$ cat config.mk
export PLATFORM = ihp-sg13g2
export DESIGN_NAME = pattern_gen_flat
export DESIGN_NICKNAME = d
export VERILOG_FILES = /design/src/rtl/pattern_gen_if.sv /design/src/rtl/pattern_gen.sv /design/src/flat_wrapper.sv
export SDC_FILE = /design/constraint.sdc
export NUM_CORES = 1
export LEC_CHECK = 0
export ABC_AREA = 1
export BUFFER_PORTS_ARGS = -buffer_cell sg13g2_buf_2
export CORE_ASPECT_RATIO = 0.75
export CORE_MARGIN = 22
export CORE_UTILIZATION = 30
export DETAILED_ROUTE_END_ITERATION = 8
export HOLD_SLACK_MARGIN = 0.1
export PLACE_DENSITY = 0.57
export SLEW_MARGIN = 20
export SYNTH_ARGS = -nofsm -noshare
export SYNTH_HDL_FRONTEND = slang
export SYNTH_SLANG_ARGS = --single-unit
$ cat constraint.sdc
create_clock -name DCLK -period 3 [get_ports DCLK]
set_input_delay 0.3 -clock DCLK [delete_from_list [all_inputs] [get_ports DCLK]]
set_output_delay 0.3 -clock DCLK [all_outputs]
set_load 0.02 [all_outputs]
$ cat src/rtl/pattern_gen_if.sv
// Video link between the sync generator and the pattern generator: SG_* timing in, DSP_* pixels out.
// The master modport is the sync-generator side; the slave modport is the pattern generator.
interface pattern_gen_if;
  logic       VRSTART;
  logic       SG_HSYNC_X;
  logic       SG_VSYNC_X;
  logic       SG_preDE;
  logic       DSP_HSYNC_X;
  logic       DSP_VSYNC_X;
  logic       DSP_DE;
  logic [7:0] DSP_R;
  logic [7:0] DSP_G;
  logic [7:0] DSP_B;

  modport master (
    output VRSTART, SG_HSYNC_X, SG_VSYNC_X, SG_preDE,
    input  DSP_HSYNC_X, DSP_VSYNC_X, DSP_DE, DSP_R, DSP_G, DSP_B
  );

  modport slave (
    input  VRSTART, SG_HSYNC_X, SG_VSYNC_X, SG_preDE,
    output DSP_HSYNC_X, DSP_VSYNC_X, DSP_DE, DSP_R, DSP_G, DSP_B
  );
endinterface

$ cat src/rtl/pattern_gen.sv
// Test-pattern generator: colour bars, gray ramp, checkerboard, bouncing box, auto-cycle; 1-cycle registered output.
// Optional white frame border around the active area when PATTERN_BORDER_EN is defined.
module pattern_gen #(
  parameter int BOX_SIZE    = 64,
  parameter int BOX_STEP    = 4,
  parameter int AUTO_FRAMES = 120,
  parameter int CHK_LOG2    = 5
) (
  input  logic       DCLK,
  input  logic       DRST_X,
  input  logic [1:0] RESOL,
  input  logic [2:0] PSEL,
  pattern_gen_if.slave vid
);

  typedef enum logic { INC, DEC } dir_t;

  typedef struct packed {
    logic [10:0] pos;
    dir_t        dir;
  } axis_t;

  localparam logic [10:0] SIZE      = 11'(BOX_SIZE);
  localparam logic [10:0] STEP      = 11'(BOX_STEP);
  localparam logic [7:0]  AUTO_LAST = 8'(AUTO_FRAMES - 1);

  function automatic logic [10:0] res_w(input logic [1:0] r);
    case (r)
      2'd0:    return 11'd640;
      2'd1:    return 11'd800;
      2'd2:    return 11'd1024;
      default: return 11'd1280;
    endcase
  endfunction

  function automatic logic [10:0] res_h(input logic [1:0] r);
    case (r)
      2'd0:    return 11'd480;
      2'd1:    return 11'd600;
      2'd2:    return 11'd768;
      default: return 11'd1024;
    endcase
  endfunction

  function automatic logic [7:0] res_bw(input logic [1:0] r);
    case (r)
      2'd0:    return 8'd80;
      2'd1:    return 8'd100;
      2'd2:    return 8'd128;
      default: return 8'd160;
    endcase
  endfunction

  // One bounce step per frame; a position past a shrunken limit snaps to it and heads back.
  function automatic axis_t step_axis(input axis_t a, input logic [10:0] lim);
    axis_t n;
    n = a;
    if (a.pos > lim) begin
      n.pos = lim;
      n.dir = DEC;
    end else if (a.dir == INC) begin
      if ({1'b0, a.pos} + {1'b0, STEP} > {1'b0, lim}) begin
        n.pos = lim;
        n.dir = DEC;
      end else begin
        n.pos = a.pos + STEP;
      end
    end else begin
      if (a.pos < STEP) begin
        n.pos = '0;
        n.dir = INC;
      end else begin
        n.pos = a.pos - STEP;
      end
    end
    return n;
  endfunction

  logic        vr_d, pre_d, active;
  logic [1:0]  res_q, pat;
  logic [7:0]  fcnt;
  logic [10:0] xcnt, ycnt;
  axis_t       bx, by;
  logic        fs, line_end, draw;
  logic [2:0]  bar;
  logic        in_x, in_y;
  logic [23:0] pix;

  assign fs       = vid.VRSTART & ~vr_d;
  assign line_end = pre_d & ~vid.SG_preDE;
  assign draw     = vid.SG_preDE & (active | fs);

  // NOTE: every variable gets a default at the top of an always_comb so no path leaves it unassigned (no latch).
  always_comb begin
    pix  = '0;
    bar  = '0;
    in_x = (xcnt >= bx.pos) && ({1'b0, xcnt} < {1'b0, bx.pos} + 12'(BOX_SIZE));
    in_y = (ycnt >= by.pos) && ({1'b0, ycnt} < {1'b0, by.pos} + 12'(BOX_SIZE));
    case (pat)
      2'd0: begin
        for (int k = 1; k < 8; k++)
          if (xcnt >= 11'(k) * {3'b000, res_bw(res_q)}) bar = bar + 3'd1;
        // Bar order white..black maps onto inverted index bits.
        pix = {{8{~bar[1]}}, {8{~bar[2]}}, {8{~bar[0]}}};
      end
      2'd1:    pix = {3{xcnt[7:0]}};
      2'd2:    pix = (xcnt[CHK_LOG2] ^ ycnt[CHK_LOG2]) ? 24'hFFFFFF : 24'h000000;
      default: pix = (in_x && in_y) ? 24'hFFFFFF : 24'h0000FF;
    endcase
`ifdef PATTERN_BORDER_EN
    if (xcnt == 11'd0 || xcnt == res_w(res_q) - 11'd1 ||
        ycnt == 11'd0 || ycnt == res_h(res_q) - 11'd1)
      pix = 24'hFFFFFF;
`endif
  end

  // NOTE: sequential state uses non-blocking assignments so every register samples pre-edge values.
  always_ff @(posedge DCLK) begin
    // NOTE: reset is synchronous; DRST_X is only looked at on a DCLK edge.
    if (!DRST_X) begin
      vr_d            <= 1'b0;
      pre_d           <= 1'b0;
      active          <= 1'b0;
      res_q           <= 2'd0;
      pat             <= 2'd0;
      fcnt            <= 8'd0;
      xcnt            <= 11'd0;
      ycnt            <= 11'd0;
      bx              <= '{pos: 11'd0, dir: INC};
      by              <= '{pos: 11'd0, dir: INC};
      vid.DSP_HSYNC_X <= 1'b1;
      vid.DSP_VSYNC_X <= 1'b1;
      vid.DSP_DE      <= 1'b0;
      {vid.DSP_R, vid.DSP_G, vid.DSP_B} <= 24'h0;
    end else begin
      vr_d            <= vid.VRSTART;
      pre_d           <= vid.SG_preDE;
      vid.DSP_HSYNC_X <= vid.SG_HSYNC_X;
      vid.DSP_VSYNC_X <= vid.SG_VSYNC_X;
      vid.DSP_DE      <= draw;
      {vid.DSP_R, vid.DSP_G, vid.DSP_B} <= draw ? pix : 24'h0;
      xcnt            <= vid.SG_preDE ? xcnt + 11'd1 : 11'd0;

      if (fs) begin
        active <= 1'b1;
        res_q  <= RESOL;
        ycnt   <= 11'd0;
        bx     <= step_axis(bx, res_w(RESOL) - SIZE);
        by     <= step_axis(by, res_h(RESOL) - SIZE);
        if (PSEL[2]) begin
          if (fcnt == AUTO_LAST) begin
            fcnt <= 8'd0;
            pat  <= pat + 2'd1;
          end else begin
            fcnt <= fcnt + 8'd1;
          end
        end else begin
          fcnt <= 8'd0;
          pat  <= PSEL[1:0];
        end
      end else if (line_end && ycnt < res_h(res_q) - 11'd1) begin
        ycnt <= ycnt + 11'd1;
      end
    end
  end

endmodule

$ cat src/flat_wrapper.sv
// flat-port wrapper written by rule: the top's interface ports become plain ports
module pattern_gen_flat 
#(
  parameter int BOX_SIZE    = 64,
  parameter int BOX_STEP    = 4,
  parameter int AUTO_FRAMES = 120,
  parameter int CHK_LOG2    = 5
)
  (DCLK, DRST_X, RESOL, PSEL, vid_VRSTART, vid_SG_HSYNC_X, vid_SG_VSYNC_X, vid_SG_preDE, vid_DSP_HSYNC_X, vid_DSP_VSYNC_X, vid_DSP_DE, vid_DSP_R, vid_DSP_G, vid_DSP_B);
  pattern_gen_if vid_i ();
  input  logic DCLK;
  input  logic DRST_X;
  input  logic [1:0] RESOL;
  input  logic [2:0] PSEL;
  input wire logic [$bits(vid_i.VRSTART)-1:0] vid_VRSTART;
  input wire logic [$bits(vid_i.SG_HSYNC_X)-1:0] vid_SG_HSYNC_X;
  input wire logic [$bits(vid_i.SG_VSYNC_X)-1:0] vid_SG_VSYNC_X;
  input wire logic [$bits(vid_i.SG_preDE)-1:0] vid_SG_preDE;
  output wire logic [$bits(vid_i.DSP_HSYNC_X)-1:0] vid_DSP_HSYNC_X;
  output wire logic [$bits(vid_i.DSP_VSYNC_X)-1:0] vid_DSP_VSYNC_X;
  output wire logic [$bits(vid_i.DSP_DE)-1:0] vid_DSP_DE;
  output wire logic [$bits(vid_i.DSP_R)-1:0] vid_DSP_R;
  output wire logic [$bits(vid_i.DSP_G)-1:0] vid_DSP_G;
  output wire logic [$bits(vid_i.DSP_B)-1:0] vid_DSP_B;
  assign vid_i.VRSTART = vid_VRSTART;
  assign vid_i.SG_HSYNC_X = vid_SG_HSYNC_X;
  assign vid_i.SG_VSYNC_X = vid_SG_VSYNC_X;
  assign vid_i.SG_preDE = vid_SG_preDE;
  assign vid_DSP_HSYNC_X = vid_i.DSP_HSYNC_X;
  assign vid_DSP_VSYNC_X = vid_i.DSP_VSYNC_X;
  assign vid_DSP_DE = vid_i.DSP_DE;
  assign vid_DSP_R = vid_i.DSP_R;
  assign vid_DSP_G = vid_i.DSP_G;
  assign vid_DSP_B = vid_i.DSP_B;
  pattern_gen #(.BOX_SIZE(BOX_SIZE), .BOX_STEP(BOX_STEP), .AUTO_FRAMES(AUTO_FRAMES), .CHK_LOG2(CHK_LOG2)) u_core (.DCLK(DCLK), .DRST_X(DRST_X), .RESOL(RESOL), .PSEL(PSEL), .vid(vid_i));
endmodule
==> results of run 1 <==
[sequential cells by signal (all words and copies together), names as in the netlist, 2 cells and up]
name / cells
u_core.xcnt: 11
u_core.ycnt: 11
u_core.bx: 10
u_core.by: 9
u_core.fcnt: 8
u_core.vid.DSP_B: 8
u_core.vid.DSP_G: 8
u_core.vid.DSP_R: 8
u_core.pat: 2
u_core.res_q: 2
[worst max-delay path: stages (launching register included)]
cell      delay, ns
dfrbpq_1       0.30
nand2_2        0.13
xnor2_1        0.15
o21ai_1        0.21
nand2_1        0.11
nand3_1        0.07
nand2_2        0.06
nand2_2        0.05
nand3_1        0.19
nand2b_1       0.17
nand2_1        0.05
nand3_1        0.08
o21ai_1        0.06
[cell usage in the layout, fill, tap and decap left out, types with 2 or more instances in the layout]
cell	synthesis	routed
nand2_1	138	138
o21ai_1	65	65
tiehi	1	83
and2_1	3	3
nor2b_1	8	8
nor3_2	2	2
nor2b_2	3	3
inv_1	92	105
buf_2	11	37
nand3b_1	2	2
nor3_1	49	49
nand2_2	24	24
nor4_1	5	5
buf_16	2	16
buf_1	16	24
dfrbpq_1	83	83
a221oi_1	5	5
nand4_1	2	2
nor2_1	115	115
nand2b_1	9	9
nand3_1	42	42
a21o_1	4	4
a22oi_1	18	18
a21oi_2	2	2
a21oi_1	73	73
nor2_2	12	12
inv_2	7	7
xnor2_1	18	18
[path summary, 6_finish.rpt]
check	startpoint	to	slack [ns]	depth (start not counted)
min	vid_SG_HSYNC_X	u_core.vid.DSP_HSYNC_X	0.16	2
max	u_core.bx[8]	u_core.bx[3]	1.23	12
max reg2reg	u_core.bx[8]	u_core.bx[3]	1.23	12
min reg2reg	u_core.xcnt[0]	u_core.xcnt[0]	0.29	1
[layout make-up]
type | count | area, sq um
fill | 2310 | 22300
multi-input combinational | 600 | 5280
sequential | 83 | 4070
clock buffer | 17 | 749
tie | 83 | 602
inverter | 99 | 552
timing repair buffer | 61 | 510
clock inverter | 13 | 70.8
[per-stage QoR]
stage,util,worst slack [ns]
after CTS,0.347,1.21
final,0.347,1.23
after global routing,0.347,1.02
after global placement,0.323,1.17
after detailed placement,0.323,1.13
after floorplan,-,1.50
[logic make-up after synthesis]
family	share of synthesized area
AOI/OAI and AO/OA	0.154
DFF	0.391
buffers and inverters	0.102
and+or+nand+nor	0.328
other	0.000697
xor gates and xnor gates	0.0251
[metal layers]
layer	vias to the layer above	wire length (um)	GRT usage
Metal5	-	0	0
Metal4	0	489	0.000493
Metal3	100	11000	0.106
Metal2	2377	10400	0.119
Metal1	2907	-	-
[power by group]
part	total [uW]	internal (uW)	switching (uW)
sequential	1600	1570	37.6
clock	1190	811	379
combinational	351	118	233
total	3140	2490	649
==> results.ini, run 1 <==
[sta]
fmax_mhz = 566
slew_headroom = 0.841
rsz0062_at_grt = no
setup_viol = 0
drv_fanout = 1
setup_tns_ns = 0
hold_viol_final = 0
skew_ns = 0.00938
fin_crit_ns = 1.77
fin_crit_sh = 0.589
slew_viol_final = 0
whs_ns = 0.157
tightest_slew_ns = 0.399

[synthesis]
synth_area_sq_um = 10400
ys_ff_latch = 83
yosysTopAreaCell = dfrbpq_1
netlist.area_leader.share = 0.391
synth_ff_type = dfrbpq_1
synthCells = 822
yosysMostFrequentCell = nand2_1
netlist_top_cells_count = nand2_1 (138), nor2_1 (115), inv_1 (92)
yosysWarnings = 1
netlist-cell-type-count = 31
avgSynthCellArea_sq_um = 12.7
synthTopCellsByArea = dfrbpq_1 (39%), nand2_1 (9.6%), nor2_1 (8.0%)
ys_seq_area_frac = 0.391

[finish]
antenna-diode-count = 0
areaGrowthSynthToFinish_pct = 13.6
postLayoutCellArea_sq_um = 11800
layoutNonFillerInstCount = 956
layout.nets = 956
drive_above_1_share = 0.109

[clock_network]
cts_setup_buffers = 0
cts_max_path_buffers = 2
cts_sinks = 83
ctsResizeCount = 0
clk_latency_ns = 0.30
cts-root-buf = buf_8
cts.reportedPaths.clkPinSlew_ns = 0.03
htreeDepth = 4
hold_buffers = 0
cts_inserted_buffers = 17
cts_tree = done

[global_route]
grt_overflow = 0
grt_start_max_net_pins = 17
grt_pass1_wl_mm = 34.7
grt_pass1_vias = 5586
grt_use_total = 0.0562
antenna_found_initial = 0

[pwr]
power.density_nw_per_um2 = 266
power_leakage_uw = 1.43
finalPower_uw = 3140
ir_worst_vdd_mv = 13.2

[placement]
dpl.cell_count = 926
post_dp_cell_area_sq_um = 11000
io_buffers = 37
dp_hpwl_mm = 17.4
gp_congestion = 0.483

[job]
maxCapViolCount = 0

[setup_path]
cp_max_fo = 8
worstSetupPathType = reg2reg
cp.required_ns = 3.16
worstPathArrival_ns = 1.93
cp-end-kind = register
startpoint_type = register

[die]
rows = 42
io_pins = 38
dieWidth_um = 259
initial_utilization = 0.305
dieArea_sq_um = 53200
fp.dieH_um = 205
core_area_sq_um = 34100
floorplan.tapcells = 0

[min_path]
hold_class = in2reg

[route]
vias = 5384
first_pass_iters = 5
drc_errors = 0
drt-vias-per-instance = 5.63
wl_per_cell_um = 22.9
drt_iter0_drc = 207
ant_nets = 0
drt_wl_total_mm = 21.9

[outcome]
status = finished, violations left
violations = fanout limit

(Power assumes the default switching activity.)
==> run 2: changes to the inputs <==
- ABC_AREA: 1 -> 0
- clock period: 3 -> 1.83 ns (I/O delays scaled with it)
==> results.ini, run 2 <==
[outcome]
status = finished, violations left
violations = fanout limit

[setup_path]
crit_path_top_delay_cell = dfrbpq_2
setup.worst_path.start = u_core.by[5]
cpPeakStageDelay_ns = 0.23
cp_max_fo = 8
crit_path_cell_trace = nand4_1, buf_2, nor4_1, o21ai_1, a22oi_1, nor2_1, o21ai_1, buf_2, a221oi_1, o21ai_1
worst-path-stages = 10
critPathTopFamily = compound AO/OA/AOI/OAI gates
r2r_slack_ns = 0.1
worstSetupPathType = reg2reg
r2r_start = u_core.by[5]
cpMostUsedCell = o21ai_1
cp-end-kind = register
rr_endpoint = u_core.by[6]
crit_buf_inv = 2
endpoint = u_core.by[6]
reg2regPathDepth = 10
startpoint_type = register
cp.required_ns = 1.99
worstPathArrival_ns = 1.89

[pwr]
power_leakage_uw = 1.49
sw_frac_of_total = 0.202
ir_worst_vdd_mv = 6.81
combPwrFrac = 0.117
p_sw_uw = 1040
power.density_nw_per_um2 = 396
seqPwrFrac = 0.504
p_int_uw = 4100
p_clk_frac = 0.379

[global_route]
antenna_found_initial = 0
grt_overflow = 0
grt_start_max_net_pins = 17
grt_pass1_vias = 6164
grt_pass1_wl_mm = 37.8
grt_use_total = 0.0567

[finish]
largestRegisters = u_core.xcnt x11, u_core.ycnt x11, u_core.bx x10
antenna-diode-count = 0
layoutNonFillerInstCount = 1013
drive_above_1_share = 0.0760
areaGrowthSynthToFinish_pct = 17.2
final_cell_mix = buf_1 (102), o21ai_1 (98), a21oi_1 (91)
fillers = 2368
final_common_cell = buf_1
layout.nets = 1013

[synthesis]
yosysMostFrequentCell = o21ai_1
ys_ff_latch = 83
avgSynthCellArea_sq_um = 13.3
synthCells = 830
ys_seq_area_frac = 0.368
yosysTopAreaCell = dfrbpq_1
synth_area_sq_um = 11100
yosysWarnings = 1
synth_ff_type = dfrbpq_1
netlist_top_cells_count = o21ai_1 (98), a21oi_1 (91), nor2_1 (87)
synthTopCellsByArea = dfrbpq_1 (37%), o21ai_1 (8.0%), a21oi_1 (7.5%)
netlist-cell-type-count = 33
netlist.area_leader.share = 0.368

[placement]
io_buffers = 37
detailedPlace.worstSlack_ns = 0.0519
dp_hpwl_mm = 18.5
dpl.cell_count = 975
gp_congestion = 0.497

[route]
drc_errors = 0
drt_iter0_drc = 289
drt_wl_total_mm = 23.5
wl_per_cell_um = 23.2
vias = 6096
ant_nets = 0
drt-vias-per-instance = 6.02
first_pass_iters = 4

[sta]
tightest_slew_ns = 0.401
setup_viol = 0
slew_viol_final = 0
hold_viol_final = 0
slew_headroom = 0.840
rsz0062_at_grt = yes
whs_ns = 0.133
fin_crit_ns = 1.73
fmax_mhz = 577
skew_ns = 0.0183
drv_fanout = 1
fin_crit_sh = 0.947
worst_slack_ns = 0.0970

[clock_network]
cts_inserted_buffers = 17
cts_sinks = 83
clk_latency_ns = 0.31
cts_max_path_buffers = 2
cts-root-buf = buf_8
cts.reportedPaths.clkPinSlew_ns = 0.03
htreeDepth = 4
cts_tree = done

[die]
io_pins = 38
initial_utilization = 0.308
dieArea_sq_um = 55900
floorplan.tapcells = 0
fp.dieH_um = 210
rows = 43
core_area_sq_um = 36000
dieWidth_um = 266

[job]
maxCapViolCount = 0

[min_path]
hold_class = in2reg
hold_depth = 3

## run 2: how the worst min path moves through the flow
stage / start / end
final: DRST_X / u_core.by[10]
after floorplan: vid_VRSTART / u_core.vr_d
after detailed placement: u_core.active / u_core.active
after global placement: u_core.active / u_core.active
after global routing: PSEL[0] / u_core.pat[0]
after CTS: DRST_X / u_core.by[0]
## run 2: power groups by stage
stage / clock network (uW) / logic [uW] / registers (uW)
global route: 2070 / 666 / 2590
CTS: 2000 / 587 / 2590
detailed placement: 0 / 581 / 2610
floorplan: 0 / 431 / 2610
global placement: 0 / 583 / 2610
finish: 1950 / 601 / 2590
## run 2: logic make-up after synthesis
group | Yosys count | share of synthesized area
other | 1 | 0.000656
flip-flops | 83 | 0.368
XOR/XNOR | 27 | 0.0354
buffers and inverters | 119 | 0.0877
AO/OA/AOI/OAI | 249 | 0.226
multiplexers | 4 | 0.00656
AND/OR/NAND/NOR | 347 | 0.276
## run 2: per-layer routing
layer / GRT usage / wire [um] / up-vias / share of wire
Metal1: - / - / 3219 / -
Metal5: 0 / 13 / - / 0.00055
Metal2: 0.124 / 10900 / 2754 / 0.46
Metal3: 0.105 / 12100 / 121 / 0.51
Metal4: 0.0000771 / 588 / 2 / 0.025
## run 2: layout make-up
class                   instances  area, sq um  area share
clock buffers                  17          749      0.0578
inverters                      36          196      0.0151
tie cells                      83          602      0.0465
clock inverters                13         70.8     0.00546
repair buffers                154         1230      0.0952
multi-input cells             627         6040       0.466
flip-flops and latches         83         4070       0.314
## run 2: through the flow
stage          instance area, sq um  setup TNS [ns]  power, uW   util
4_1_cts                       12900               0       5170  0.359
6_report                      13000               0       5140  0.360
5_1_grt                       13000          -0.227       5330  0.360
3_5_place_dp                  12000               0       3190  0.334
2_1_floorplan                 11700               0       3040      -
3_3_place_gp                  12000               0       3190  0.334
## run 2: worst min-delay path, delay by kind of cell
kind                   cells  cell delay [ns]
buffers and inverters      1             0.12
AO/OA/AOI/OAI              2             0.09
## run 2: repair_timing
| action | in CTS | in global routing |
|---|---|---|
| hold endpoints to repair | 3 | 0 |
| resized for setup | 0 | 10 |
| setup buffers | 0 | 5 |
| endpoints found under the setup margin | 0 | 28 |
| hold buffers | 3 | 0 |
